**config.mk**
```make
export PLATFORM = asap7
export DESIGN_NAME = mem_bus_arbiter
export DESIGN_NICKNAME = d
export VERILOG_FILES = /design/src/rtl/mem_bus_arbiter.sv
export SDC_FILE = /design/constraint.sdc
export NUM_CORES = 1
export LEC_CHECK = 0
export BUFFER_PORTS_ARGS = -buffer_cell BUFx2_ASAP7_75t_R
export CAP_MARGIN = 25
export CORE_MARGIN = 1
export CORE_UTILIZATION = 40
export CORNER = WC
export CTS_CLUSTER_SIZE = 14
export DETAILED_ROUTE_END_ITERATION = 10
export PLACE_DENSITY_LB_ADDON = 0.25
export SLEW_MARGIN = 25
export SYNTH_ARGS = -nofsm -noshare
export SYNTH_HDL_FRONTEND = slang
export SYNTH_SLANG_ARGS = --single-unit
```
**constraint.sdc**
```tcl
# times in ps, capacitances in fF
create_clock -name clk -period 1310 [get_ports clk]
set_clock_uncertainty 10 [all_clocks]
set_input_delay 262 -clock clk [delete_from_list [all_inputs] [get_ports clk]]
set_output_delay 262 -clock clk [all_outputs]
set_load 0.5 [all_outputs]
```
**src/rtl/mem_bus_arbiter.sv**
```systemverilog
// mem_bus_arbiter: shares the core memory bus between the fetch (IF) and load/store (LS) ports.
// One transaction in flight at a time. LS has priority, IF has an anti-starvation override, and a flush drops fetch responses.
`default_nettype none
module mem_bus_arbiter #(
  parameter int ADDR_WIDTH   = 32,
  parameter int DATA_WIDTH   = 32,
  parameter int STARVE_LIMIT = 4
) (
  input  logic                    clk,
  input  logic                    rst_n,
  input  logic                    flush,
  input  logic                    if_req,
  input  logic [ADDR_WIDTH-1:0]   if_addr,
  output logic                    if_gnt,
  output logic                    if_rvalid,
  output logic [DATA_WIDTH-1:0]   if_rdata,
  input  logic                    ls_req,
  input  logic                    ls_we,
  input  logic [ADDR_WIDTH-1:0]   ls_addr,
  input  logic [DATA_WIDTH-1:0]   ls_wdata,
  input  logic [DATA_WIDTH/8-1:0] ls_be,
  output logic                    ls_gnt,
  output logic                    ls_rvalid,
  output logic [DATA_WIDTH-1:0]   ls_rdata,
  output logic                    bus_req,
  output logic                    bus_we,
  output logic [ADDR_WIDTH-1:0]   bus_addr,
  output logic [DATA_WIDTH-1:0]   bus_wdata,
  output logic [DATA_WIDTH/8-1:0] bus_be,
  input  logic                    bus_gnt,
  input  logic                    bus_rvalid,
  input  logic [DATA_WIDTH-1:0]   bus_rdata,
  output logic                    arb_stall
);
  localparam int BE_W  = DATA_WIDTH / 8;
  localparam int CNT_W = $clog2(STARVE_LIMIT + 1);
  localparam logic [CNT_W-1:0] CNT_MAX = CNT_W'(STARVE_LIMIT);

  typedef enum logic [1:0] {
    S_IDLE = 2'd0,
    S_ADDR = 2'd1,
    S_RESP = 2'd2
  } state_e;

  state_e                state_q, state_d;
  logic                  owner_if_q, owner_if_d;
  logic                  drop_q, drop_d;
  logic [CNT_W-1:0]      starve_q, starve_d;
  logic                  bus_req_q, bus_req_d;
  logic                  bus_we_q, bus_we_d;
  logic [ADDR_WIDTH-1:0] bus_addr_q, bus_addr_d;
  logic [DATA_WIDTH-1:0] bus_wdata_q, bus_wdata_d;
  logic [BE_W-1:0]       bus_be_q, bus_be_d;

  logic ls_sel, if_sel, resp_fire;

  // IF overrides LS only when it has lost STARVE_LIMIT arbitrations in a row
  assign ls_sel    = (state_q == S_IDLE) && ls_req && !(if_req && (starve_q == CNT_MAX));
  assign if_sel    = (state_q == S_IDLE) && !ls_sel && if_req && !flush;
  assign resp_fire = (state_q == S_RESP) && bus_rvalid;

  always_comb begin
    state_d     = state_q;
    owner_if_d  = owner_if_q;
    drop_d      = drop_q;
    starve_d    = starve_q;
    bus_we_d    = bus_we_q;
    bus_addr_d  = bus_addr_q;
    bus_wdata_d = bus_wdata_q;
    bus_be_d    = bus_be_q;
    case (state_q)
      S_IDLE: begin
        drop_d = 1'b0;
        if (ls_sel) begin
          state_d     = S_ADDR;
          owner_if_d  = 1'b0;
          bus_we_d    = ls_we;
          bus_addr_d  = ls_addr;
          bus_wdata_d = ls_wdata;
          bus_be_d    = ls_be;
          if (if_req && (starve_q != CNT_MAX)) starve_d = starve_q + 1'b1;
        end else if (if_sel) begin
          state_d     = S_ADDR;
          owner_if_d  = 1'b1;
          bus_we_d    = 1'b0;
          bus_addr_d  = if_addr;
          bus_wdata_d = '0;
          bus_be_d    = '1;
          starve_d    = '0;
        end
      end
      S_ADDR: begin
        if (owner_if_q && flush) drop_d = 1'b1;
        if (bus_gnt) state_d = S_RESP;
      end
      S_RESP: begin
        if (owner_if_q && flush) drop_d = 1'b1;
        if (bus_rvalid) begin
          state_d = S_IDLE;
          drop_d  = 1'b0;
        end
      end
      default: state_d = S_IDLE;
    endcase
    bus_req_d = (state_d == S_ADDR);
  end

  always_ff @(posedge clk or negedge rst_n) begin
    if (!rst_n) begin
      state_q     <= S_IDLE;
      owner_if_q  <= 1'b0;
      drop_q      <= 1'b0;
      starve_q    <= '0;
      bus_req_q   <= 1'b0;
      bus_we_q    <= 1'b0;
      bus_addr_q  <= '0;
      bus_wdata_q <= '0;
      bus_be_q    <= '0;
    end else begin
      state_q     <= state_d;
      owner_if_q  <= owner_if_d;
      drop_q      <= drop_d;
      starve_q    <= starve_d;
      bus_req_q   <= bus_req_d;
      bus_we_q    <= bus_we_d;
      bus_addr_q  <= bus_addr_d;
      bus_wdata_q <= bus_wdata_d;
      bus_be_q    <= bus_be_d;
    end
  end

  // Grants are combinational, so they are masked while reset is held
  assign ls_gnt    = rst_n && ls_sel;
  assign if_gnt    = rst_n && if_sel;
  assign ls_rvalid = resp_fire && !owner_if_q;
  assign if_rvalid = resp_fire && owner_if_q && !drop_q && !flush;
  assign ls_rdata  = ls_rvalid ? bus_rdata : '0;
  assign if_rdata  = if_rvalid ? bus_rdata : '0;

  assign bus_req   = bus_req_q;
  assign bus_we    = bus_we_q;
  assign bus_addr  = bus_addr_q;
  assign bus_wdata = bus_wdata_q;
  assign bus_be    = bus_be_q;

  assign arb_stall = rst_n && ((ls_req && !ls_gnt) ||
                               (!owner_if_q && (state_q != S_IDLE) && !ls_rvalid));
endmodule
`default_nettype wire

```
==> results list, run 1 <==
- The flow ran to the end, and the final reports show no timing, DRC or antenna violations.
* Maximum operating frequency: ~1100 MHz
- Post-route clock period utilization: between 60% and 70%
- In the final layout, the share of cells above drive strength 1 is 51.9%.
- Clock tree synthesis found a total of 76 sinks.
- The first routing iteration left 182 violations.
- Mean instance size in the synthesized netlist: between 0.1 and 0.15 um^2
- Pin count of the biggest net entering global routing: 52
- Setup repair after global routing left no endpoint under its margin.
- H-Tree Level Count: 3
* R2R setup slack: roughly 660 ps
- Post-placement setup slack: 396 ps
* Number of vias after detailed routing: 5879
* Die span in x: 14.8 um
* Count of nets after finishing: 940
- Power spread over the standard cell area amounts to ~3500 nW/um^2.
- 279 I/O pins were placed.
- STA classifies the critical path endpoint as an output pin.
* Post CTS Setup Buffer Count: 0
- Once the floorplan was initialized, standard cells occupied ~40% of the core.
- Dividing the detail-routed wire length by the instance count gives roughly 2 um.
* Number of rows in the core area: 47
* Area growth from synthesis to layout: 37.2%
- Clock root buffer: BUFx4_ASAP7_75t_R
- Counting along the longest clock path gives a buffer depth of 2.
- Max_slew headroom: between 30% and 40%
- Simple-gate share of the synthesized area: between 15 and 20%
- For this run, design rule violations remaining after detail routing come to 0.
- Setup slack closes at between 300 and 400 ps.
- Count of port buffers added during placement: between 200 and 300
- The total count of max-transition violations in the final report came to 0.
- The number of gates resized after CTS was 0.
- Worst Setup Path Type: in2out
- # setup viols final: 0
* Share of the core filled with cells in the final layout: a little under three fifths
- Fraction of synthesized cell area in xor and xnor cells: 0%
* Post-synthesis sequential element count: 76
- For the finished layout, the period the worst path requires is between 900 and 1000 ps.
- Max-cap violation count: 0
- Summing the areas of all fa, ha and maj instances in the mapped netlist gives 0% of the synthesized area.
- Sequential-to-total area share from yosys stat: ~44%
- The worst setup path is launched from an input pin.
- After routing, the total negative slack on setup checks comes to 0 ps.
- The most common cell in the synthesized netlist is INVx1_ASAP7_75t_R.
- The number of placed instances, taps included, is 883.
- Total Die Area: 219 um^2
- Die extent in y: between 10 and 15 um
* Clock network latency to the later pin of the worst-skew pair: 91 ps
- GR Util All Layers: around 10%
- Total count of hold-check failures in the final report: 0
* Antenna Diode Count: 0
* Share of async-settable or async-resettable flops after synthesis: between 90% and 100%
* TritonCTS clock tree: done
- Number of warnings printed during yosys synthesis: 1
* Wire length of the first global-routing pass: about 2700 um
- The worst-case IR drop observed on VDD is 0.814 mV.
* Final weighted congestion in routability-driven placement: 0.560
* Leading cell types by count after synthesis: INVx1_ASAP7_75t_R (78), DFFASRHQNx1_ASAP7_75t_R (76), OA21x2_ASAP7_75t_R (72)
- DR vias/cell: 6.55
* Cell accounting for the most synthesized area: DFFASRHQNx1_ASAP7_75t_R
* Area of the mapped netlist: 65.5 um^2
* Critical path data required time: ~1000 ps
* Post-synth cell types: 30
- The number of cells on the worst reg-to-reg path is 5.
* Largest family of logic cells by synthesized area: compound AO/OA/AOI/OAI gates
- Top_reg_cell synth: DFFASRHQNx1_ASAP7_75t_R
* Worst reg2reg startpoint: state_q[0]
- The number of global-route vias before repair is around 5700.
* Number of instances in the synthesized netlist: 476
- Total power for the finished layout comes to ~310 uW.
- Arrival time of the worst setup path: 639 ps
- For the pin with the worst max-slew slack, the measured transition is 211 ps.
- Worst hold path class: reg2reg
* Final-layout fill cell count: 874
* Total leakage power: 958 nW
- In this run the biggest area consumer among cell types represents 44.0% of the synthesized area.
- Setup crit start: flush
* Core Footprint: 162 um^2
* Worst flop-to-flop path endpoint: bus_wdata[21]
- End point of the critical path: if_gnt
- HPWL Detailed: approximately 1400 um
- Number of hold buffers added after cts: 0
* Number of buffers added by the clock tree synthesis step: 9
- Sorting the synthesized cells by area gives the leading types as DFFASRHQNx1_ASAP7_75t_R (44%), OA21x2_ASAP7_75t_R (11%), AO221x1_ASAP7_75t_R (7.3%), OAI21x1_ASAP7_75t_R (5.9%), AND3x1_ASAP7_75t_R (5.3%).
- Maximum fanout along the worst path: 34
- Clock-pin slew was measured on the worst setup and hold paths at 36 ps.
- Number of cells in the finished layout apart from fillers: approximately 900
- Post-synthesis compound-gate area fraction: 26.1%
- Leftover overflow at the end of global routing: 0
* Aggregate routed wire length: 1800 um
- Iteration count of the initial detailed-routing pass: 5
* Remaining antenna violation count after routing: 0
-- critical path, stage by stage --
cell                delay [ps]
BUFx2_ASAP7_75t_R           27
INVx1_ASAP7_75t_R           17
BUFx2_ASAP7_75t_R           91
AND3x1_ASAP7_75t_R         135
AND3x1_ASAP7_75t_R          58
BUFx2_ASAP7_75t_R           29
-- stage by stage --
stage | instance area (um^2) | hold WS, ps
global placement | 88.2 | 94.6
CTS | 89.8 | 94.8
global route | 89.8 | 97.2
finish | 89.8 | 94.8
detailed placement | 88.2 | 95.6
floorplan | 68.7 | 88.8
-- per-layer routing --
metal / wire length, um / up-vias / GRT usage (%)
M1: - / 2214 / -
M5: 114 / 0 / 4.25
M7: 0 / - / 0
M6: 0 / 0 / 0
M3: 796 / 515 / 18.5
M4: 285 / 134 / 4.45
M2: 604 / 3016 / 21.4
-- layout make-up --
class | count | area, um^2 | share of cell area, %
multi-input combinational | 271 | 28.9 | 32.1
sequential | 76 | 28.8 | 32.1
timing repair buffer | 287 | 21.0 | 23.4
inverter | 79 | 3.50 | 3.89
tie | 76 | 3.32 | 3.70
tap | 94 | 2.74 | 3.05
clock buffer | 12 | 1.34 | 1.49
clock inverter | 3 | 0.262 | 0.292
-- report_power, final --
part / switching, mW / internal (mW)
logic: 0.0721 / 0.0904
registers: 0.0173 / 0.0976
clock network: 0.0179 / 0.0152
-- worst min path at each step --
stage	startpoint	endpoint	slack, ps	depth (start not counted)
final	bus_wdata[12]	bus_wdata[12]	95	2
after floorplan	bus_be[0]	bus_be[0]	89	2
after CTS	bus_wdata[22]	bus_wdata[22]	95	2
after global placement	bus_be[1]	bus_be[1]	95	2
after detailed placement	bus_wdata[22]	bus_wdata[22]	96	2
after global routing	bus_wdata[29]	bus_wdata[29]	97	2
-- layout by cell type (no fill, tap or decap), drive strengths merged --
| master | count |
|---|---|
| INV | 82 |
| NAND2 | 1 |
| NAND3 | 5 |
| AND5 | 1 |
| AO32 | 1 |
| AO31 | 1 |
| OR4 | 1 |
| DFFASRHQN | 76 |
| NOR2 | 1 |
| AND2 | 36 |
| BUF | 299 |
| AND4 | 34 |
| OAI22 | 1 |
| AND3 | 41 |
| OA21 | 72 |
| OA211 | 2 |
| TIEHI | 76 |
| OR3 | 3 |
| OR2 | 1 |
| OAI21 | 33 |
| AO221 | 33 |
| AO21 | 4 |
-- sequential cells by signal, summed over array words and instances (netlist names) --
register / count
bus_addr: 32
bus_be: 4
bus_wdata: 32
bus_we: 1
drop_q: 1
owner_if_q: 1
starve_q: 3
state_q: 2
-- logic make-up (layout without fill, tap and decap cells) --
| family | count (synthesis) | count (layout) |
|---|---|---|
| buf+inv | 128 | 381 |
| other cells | 1 | 76 |
| compound gates | 147 | 147 |
| simple gates | 124 | 124 |
| flops | 76 | 76 |
Power figures use the tool's default switching activity.
==> run 2, diff against run 1 <==
==> constraint.sdc (replaced) <==
# times in ps, capacitances in fF
create_clock -name clk -period 920 [get_ports clk]
set_clock_uncertainty 10 [all_clocks]
set_input_delay 184 -clock clk [delete_from_list [all_inputs] [get_ports clk]]
set_output_delay 184 -clock clk [all_outputs]
set_load 0.5 [all_outputs]
==> results list, run 2 (synthesis gave the netlist of run 1 again) <==
* TritonCTS clock tree: done
- The clock sink count came to 76 (unchanged).
- Worst hold path class: reg2reg
* Average wire per cell in the routed design: 1.97 um (-2.0%)
- The worst register-to-register path ends at state_q[0].
* Via count of the first global-routing pass: 5635 (-0.28%)
* Sum Neg Setup Slack: 0 ps (unchanged)
- Category of the worst setup path capture point: output pin
- The maximum ir drop on the vdd rail came to 1.28 mV (+58%).
- The worst hold slack came to 93.3 ps (-1.45 ps).
* M3 wirelength from detailed routing: 776 um (-2.5%)
* Flop pwr share: 36.2% (-0.8 points)
* R2R setup slack: 365 ps (-297 ps)
* Final weighted congestion in routability-driven placement: 0.559 (-0.14%)
- The number of setup violations in the final report came to 0 (unchanged).
- The critical path in this run is classified as reg2out.
- Type of origin of the critical path: register
- The die span in x is 14.8 um (unchanged).
* Sequential Area: 28.8 um^2 (unchanged)
* Share of the core filled with cells in the final layout: 56.2% (+0.67 points)
- The number of max-cap violations is 0 (unchanged).
- The fraction of final layout cells sized beyond drive strength 1 was 52.0% (+0.18 points).
- Measured slew at the worst slew-check pin: 219 ps (+8.01 ps)
- The floorplan die area was 219 um^2 (unchanged).
* Clock root buffer: BUFx4_ASAP7_75t_R
* Hold depth: 2 (unchanged)
- H-Tree Level Count: 3 (unchanged)
- Maximum fanout along the worst path: 34 (unchanged)
* Post-CTS Resized: 0 (unchanged)
- The number of buffers added by the clock tree synthesis step was 9 (unchanged).
- Worst reg2reg startpoint: state_q[0]
- HPWL Detailed: 1360 um (-2.3%)
* Total count of hold-check failures in the final report: 0 (unchanged)
- Unrepaired setup endpoints after global routing: false
- The number of hold-repair buffers added at the cts stage came to 0 (unchanged).
- Fraction of power spent switching nets: 34.6% (+0.15 points)
- The initial standard-cell utilization of the core came to 40.5% (unchanged).
- The die span in y came to 14.8 um (unchanged).
- Clock network latency to the later pin of the worst-skew pair: 93 ps (+2 ps)
- The M4 layer wire length in the routed design is 274 um (-3.9%).
- Result of the run: completed
- The total number of placement rows came to 47 (unchanged).
* Leftover overflow at the end of global routing: 0 (unchanged)
- DR vias/cell: 6.49 (-0.84%)
- The global-route wire length before repair was 2710 um (-1.3%).
- The number of port buffers is 278 (unchanged).
- The setup slack of the critical path after layout came to 98.7 ps (-301 ps).
- The combinational group share of total power came to 52.3% (about the same).
* CTS Buffer Depth: 2 (unchanged)
- The final critical path takes up between 80% and 90% of the cycle.
- Maximum operating frequency: between 1000 and 1500 MHz
- Clock slew seen by the registers of the worst setup and hold paths: 41 ps (+5 ps)
- The arrival time of data at the critical path endpoint came to 627 ps (-11 ps).
- Core Footprint: 162 um^2 (unchanged)
* Post CTS Setup Buffer Count: 0 (unchanged)
* Power spent charging and discharging nets: 156 uW (+45%)
* Hold worst-path end: bus_wdata[8]
* Start point of the worst min-delay path: bus_wdata[8]
* Iteration count of the initial detailed-routing pass: 4 (-1)
* Count of pins over their slew limit: 0 (unchanged)
- Area of combinational cells with multiple inputs: 28.9 um^2 (unchanged)
- GR Util All Layers: 9.69% (-0.15 points)
- Top library cells by usage in the layout, fill and taps aside: BUFx2_ASAP7_75t_R (283), INVx1_ASAP7_75t_R (78), DFFASRHQNx1_ASAP7_75t_R (76), TIEHIx1_ASAP7_75t_R (76), OA21x2_ASAP7_75t_R (72)
- The post-place setup slack came to 179 ps (-217 ps).
* Area growth from synthesis to layout: 38.9%
- The path depth of the worst reg2reg path was 4 (-1).
- The count of boundary I/O pins is 279 (unchanged).
- The first-iteration detailed-routing DRC count was 123 (-32%).
- The cell-internal power was 293 uW (+44%).
- Max_slew headroom: 31.6% (-2.5 points)
- Power per Cell Area: 4950 nW/um^2 (+43%)
- Counting I/O delays and the setup requirement, the final critical path takes between 800 and 900 ps.
* Setup crit start: state_q[1]
- The data required time at the worst endpoint is 726 ps (-312 ps).
- Count of nets after finishing: 942 (+0.21%)
- The static leakage power came to 979 nW (+2.1%).
- The number of filler cells placed in the layout came to 831 (-4.9%).
* Number of vias after detailed routing: 5849 (-0.51%)
- The number of diodes added for antenna fixing was 0 (unchanged).
- The post-route antenna net violation count came to 0 (unchanged).
- The clock network power share is 11.5% (+0.9 points).
* Commonest non-fill, non-tap cell in the layout: BUFx2_ASAP7_75t_R
* Aggregate routed wire length: 1770 um (-1.7%)
- The length of routed wiring on M2 came to 601 um (-0.50%).
- The largest net degree at the start of global routing came to 83 (+60%).
* DRC violations left: 0 (unchanged)
-- run 2: cell count changes in the layout (fill, tap and decap cells not counted), sizes merged --
cell | before | now
BUF | 299 | 300
CKINVDC | 0 | 1
INV | 82 | 83
-- run 2: area by class of cell --
cell class	count	share of cell area, %
clock buffer	11	1.43
multi-input combinational	271	31.8
clock inverter	5	0.802
sequential	76	31.7
inverter	79	3.85
timing repair buffer	289	23.8
tap	94	3.01
tie	76	3.66
-- run 2: critical path: stages (launching register included) --
cell                     delay, ps
DFFASRHQNx1_ASAP7_75t_R        131
INVx1_ASAP7_75t_R               47
AND3x2_ASAP7_75t_R             121
AND4x2_ASAP7_75t_R             142
AND2x2_ASAP7_75t_R              59
BUFx2_ASAP7_75t_R               27
-- run 2: how the worst max path moves through the flow --
stage / endpoint / cells after the start
floorplan: arb_stall / 6
global placement: if_rdata[17] / 5
detailed placement: if_rdata[16] / 5
CTS: if_rdata[16] / 5
global route: if_rdata[16] / 5
finish: if_rdata[16] / 5
-- run 2: power by group through the flow --
stage	Combinational, mW	Clock [mW]	Sequential (mW)
final	0.235	0.0518	0.163
after global routing	0.249	0.0554	0.166
after CTS	0.235	0.0530	0.163
after detailed placement	0.234	0	0.166
after global placement	0.231	0	0.165
after floorplan	0.173	0	0.161
-- run 2: stage by stage --
stage               instance area, um^2  instances  power [mW]
finish                             90.9        901       0.450
global route                       90.9        901       0.471
CTS                                90.3        899       0.451
detailed placement                 88.2        883       0.400
global placement                   88.2        883       0.396
floorplan                          68.7        551       0.334
-- run 2: layer usage --
metal / vias up / share of wire [%] / GRT usage (%)
M7: - / 0 / 0
M6: 0 / 0 / 0
M5: 0 / 6.7 / 4.19
M4: 137 / 15 / 4.52
M3: 492 / 44 / 18.1
M2: 3001 / 34 / 21.0
M1: 2219 / - / -
==> run 3, diff against run 2 <==
--- a/config.mk
+++ b/config.mk
@@ -7,13 +7,13 @@
 export LEC_CHECK = 0
 export BUFFER_PORTS_ARGS = -buffer_cell BUFx2_ASAP7_75t_R
 export CAP_MARGIN = 25
+export CORE_ASPECT_RATIO = 1.1
 export CORE_MARGIN = 1
 export CORE_UTILIZATION = 40
 export CORNER = WC
 export CTS_CLUSTER_SIZE = 14
 export DETAILED_ROUTE_END_ITERATION = 10
 export PLACE_DENSITY_LB_ADDON = 0.25
-export SLEW_MARGIN = 25
 export SYNTH_ARGS = -nofsm -noshare
 export SYNTH_HDL_FRONTEND = slang
 export SYNTH_SLANG_ARGS = --single-unit
==> results list, run 3 (synthesis gave the netlist of run 1 again) <==
* Result of the run: completed
- Final weighted congestion in routability-driven placement: 0.584 (+4.4%)
- Power per Cell Area: 4940 nW/um^2 (-0.25%)
- Ports: 279 (unchanged)
- Post-CTS Resized: 0 (unchanged)
* Final setup margin: 169 ps (+70.8 ps)
- The total number of placement rows is 49 (+4.3%).
- The fraction of final layout cells sized beyond drive strength 1 came to 52.0% (about the same).
- Area growth from synthesis to layout: 38.1%
- End point of the critical path: if_rdata[15]
- Post CTS Setup Buffer Count: 0 (unchanged)
- The total number of vias is 5917 (+1.2%).
- CTS Buffer Depth: 2 (unchanged)
- # setup viols final: 0 (unchanged)
- Core Footprint: 161 um^2 (-0.60%)
- The clock-pin transition on the worst setup and hold timing paths was 42 ps (about the same).
- Maximum VDD drop: 1.36 mV (+5.8%)
- Drt first-iter violations: 224 (+82%)
* Sum Neg Setup Slack: 0 ps (unchanged)
* Count of port buffers added during placement: 278 (unchanged)
- Total count of hold-check failures in the final report: 0 (unchanged)
- Maximum fanout along the worst path: 35 (+2.9%)
- Remaining antenna violation count after routing: 0 (unchanged)
* Pin count of the biggest net entering global routing: 71 (-14%)
* Count of nets after finishing: 940 (-0.21%)
- The leftover overflow at the end of global routing was 0 (unchanged).
* Iteration count of the initial detailed-routing pass: 5 (+1)
- Critical path data required time: 726 ps (about the same)
- Number of hold buffers added after cts: 0 (unchanged)
* Top library cells by usage in the layout, fill and taps aside: BUFx2_ASAP7_75t_R (282), INVx1_ASAP7_75t_R (77), DFFASRHQNx1_ASAP7_75t_R (76), TIEHIx1_ASAP7_75t_R (76), OA21x2_ASAP7_75t_R (72)
* Category of the worst setup path capture point: output pin
- Max-cap violation count: 0 (unchanged)
- The relative slew slack came to 34.8% (+3.1 points).
- The average via count per standard cell was 6.55 (+0.94%).
- Clock network latency to the later pin of the worst-skew pair: 92 ps (about the same)
- Type of origin of the critical path: register
- The static leakage power is 965 nW (-1.4%).
- Arrival time of the worst setup path: 557 ps (-71 ps)
- Worst reg2reg startpoint: state_q[0]
- Post-route minimum period: 751 ps (-70.8 ps)
- DRC violations left: 0 (unchanged)
- Unrepaired setup endpoints after global routing: false
- The slew of the pin with the lowest slew margin came to 209 ps (-10.0 ps).
- TritonCTS clock tree: done
- Maximum operating frequency: 1330 MHz (+9.4%)
- Final instance area: 90.4 um^2 (-0.59%)
- The final standard cell utilization of the core came to 56.2% (about the same).
- Final-layout fill cell count: 890 (+7.1%)
* Worst flop-to-flop path endpoint: bus_wdata[1]
- The detailed-placement wirelength estimate is 1350 um (-1.0%).
* Worst Setup Path Type: reg2out
- The slack of the worst reg-to-reg path came to 371 ps (+6 ps).
* Clock sink count: 76 (unchanged)
* Clock root buffer: BUFx4_ASAP7_75t_R
- The H-tree level count is 3 (unchanged).
* Average wire per cell in the routed design: 1.95 um (-0.90%)
- Antenna Diode Count: 0 (unchanged)
* Commonest non-fill, non-tap cell in the layout: BUFx2_ASAP7_75t_R
* Wire length of the first global-routing pass: 2750 um (+1.4%)
- The floorplan die area is 219 um^2 (about the same).
* Path depth of the worst reg2reg path: 5 (+1)
- Die span in x: 14.2 um (-4.0%)
- Area after detailed placement: 88.4 um^2 (+0.18%)
- The post-place setup slack is 193 ps (+14.2 ps).
- The initial standard-cell utilization of the core came to 40.7% (+0.25 points).
* Aggregate routed wire length: 1760 um (-0.68%)
- The most critical setup path has its startpoint at owner_if_q.
- The overall routing resource usage was 9.59% (-0.10 points).
- The total count of max-transition violations in the final report came to 0 (unchanged).
* Number of buffers added by the clock tree synthesis step: 9 (unchanged)
- The min-delay analysis places its worst path in the category in2async.
- The die span in y came to 15.4 um (+4.2%).
- The share of the clock period used by the worst path after layout is 81.6% (-7.7 points).
* Via count of the first global-routing pass: 5608 (-0.48%)
==> run 3: cell count changes in the layout (fill, tap and decap cells not counted), sizes merged <==
| cell | change |
|---|---|
| INV | +1 |
| BUF | -3 |
==> run 3: worst max-delay path, cell delays in order (launching register included) <==
cell,delay [ps]
DFFASRHQNx1_ASAP7_75t_R,89
BUFx2_ASAP7_75t_R,87
INVx1_ASAP7_75t_R,51
AND4x2_ASAP7_75t_R,129
AND2x2_ASAP7_75t_R,59
BUFx2_ASAP7_75t_R,27
==> run 3: cell type report <==
cell class	instances	area, um^2	area share, %
clock buffers	10	1.12	1.24
inverters	79	3.51	3.89
tie cells	76	3.32	3.68
repair buffers	287	21.0	23.3
clock inverters	6	0.860	0.952
multi-input cells	271	28.9	31.9
flip-flops and latches	76	28.8	31.9
well taps	98	2.86	3.16
==> run 3: stage by stage <==
step | power [mW] | hold WS (ps) | instances
floorplan | 0.334 | 88.8 | 551
global placement | 0.395 | 92.9 | 887
detailed placement | 0.398 | 94.7 | 887
CTS | 0.450 | 93.6 | 903
global route | 0.466 | 91.9 | 903
finish | 0.446 | 90.8 | 903
==> run 3: how the worst min path moves through the flow <==
stage / startpoint / endpoint / slack, ps
after floorplan: bus_be[0] / bus_be[0] / 89
after detailed placement: bus_be[2] / bus_be[2] / 95
after CTS: rst_n / bus_addr[11] / 94
final: rst_n / bus_addr[11] / 91
after global placement: bus_be[2] / bus_be[2] / 93
after global routing: rst_n / bus_addr[11] / 92
==> run 3: routing by layer <==
metal | wire length, um | global-route usage [%] | vias to the layer above | share of wire, %
M4 | 232 | 4.29 | 177 | 13
M6 | 0 | 0 | 0 | 0
M7 | 0 | 0 | - | 0
M2 | 583 | 19.8 | 2980 | 33
M3 | 801 | 18.1 | 545 | 46
M5 | 142 | 5.31 | 0 | 8.1
M1 | - | - | 2215 | -
==> run 3: report_power, final <==
part / total (mW) / internal (mW) / switching [mW]
registers: 0.163 / 0.139 / 0.0239
logic: 0.232 / 0.129 / 0.102
clock network: 0.0515 / 0.0210 / 0.0305
total: 0.446 / 0.289 / 0.156
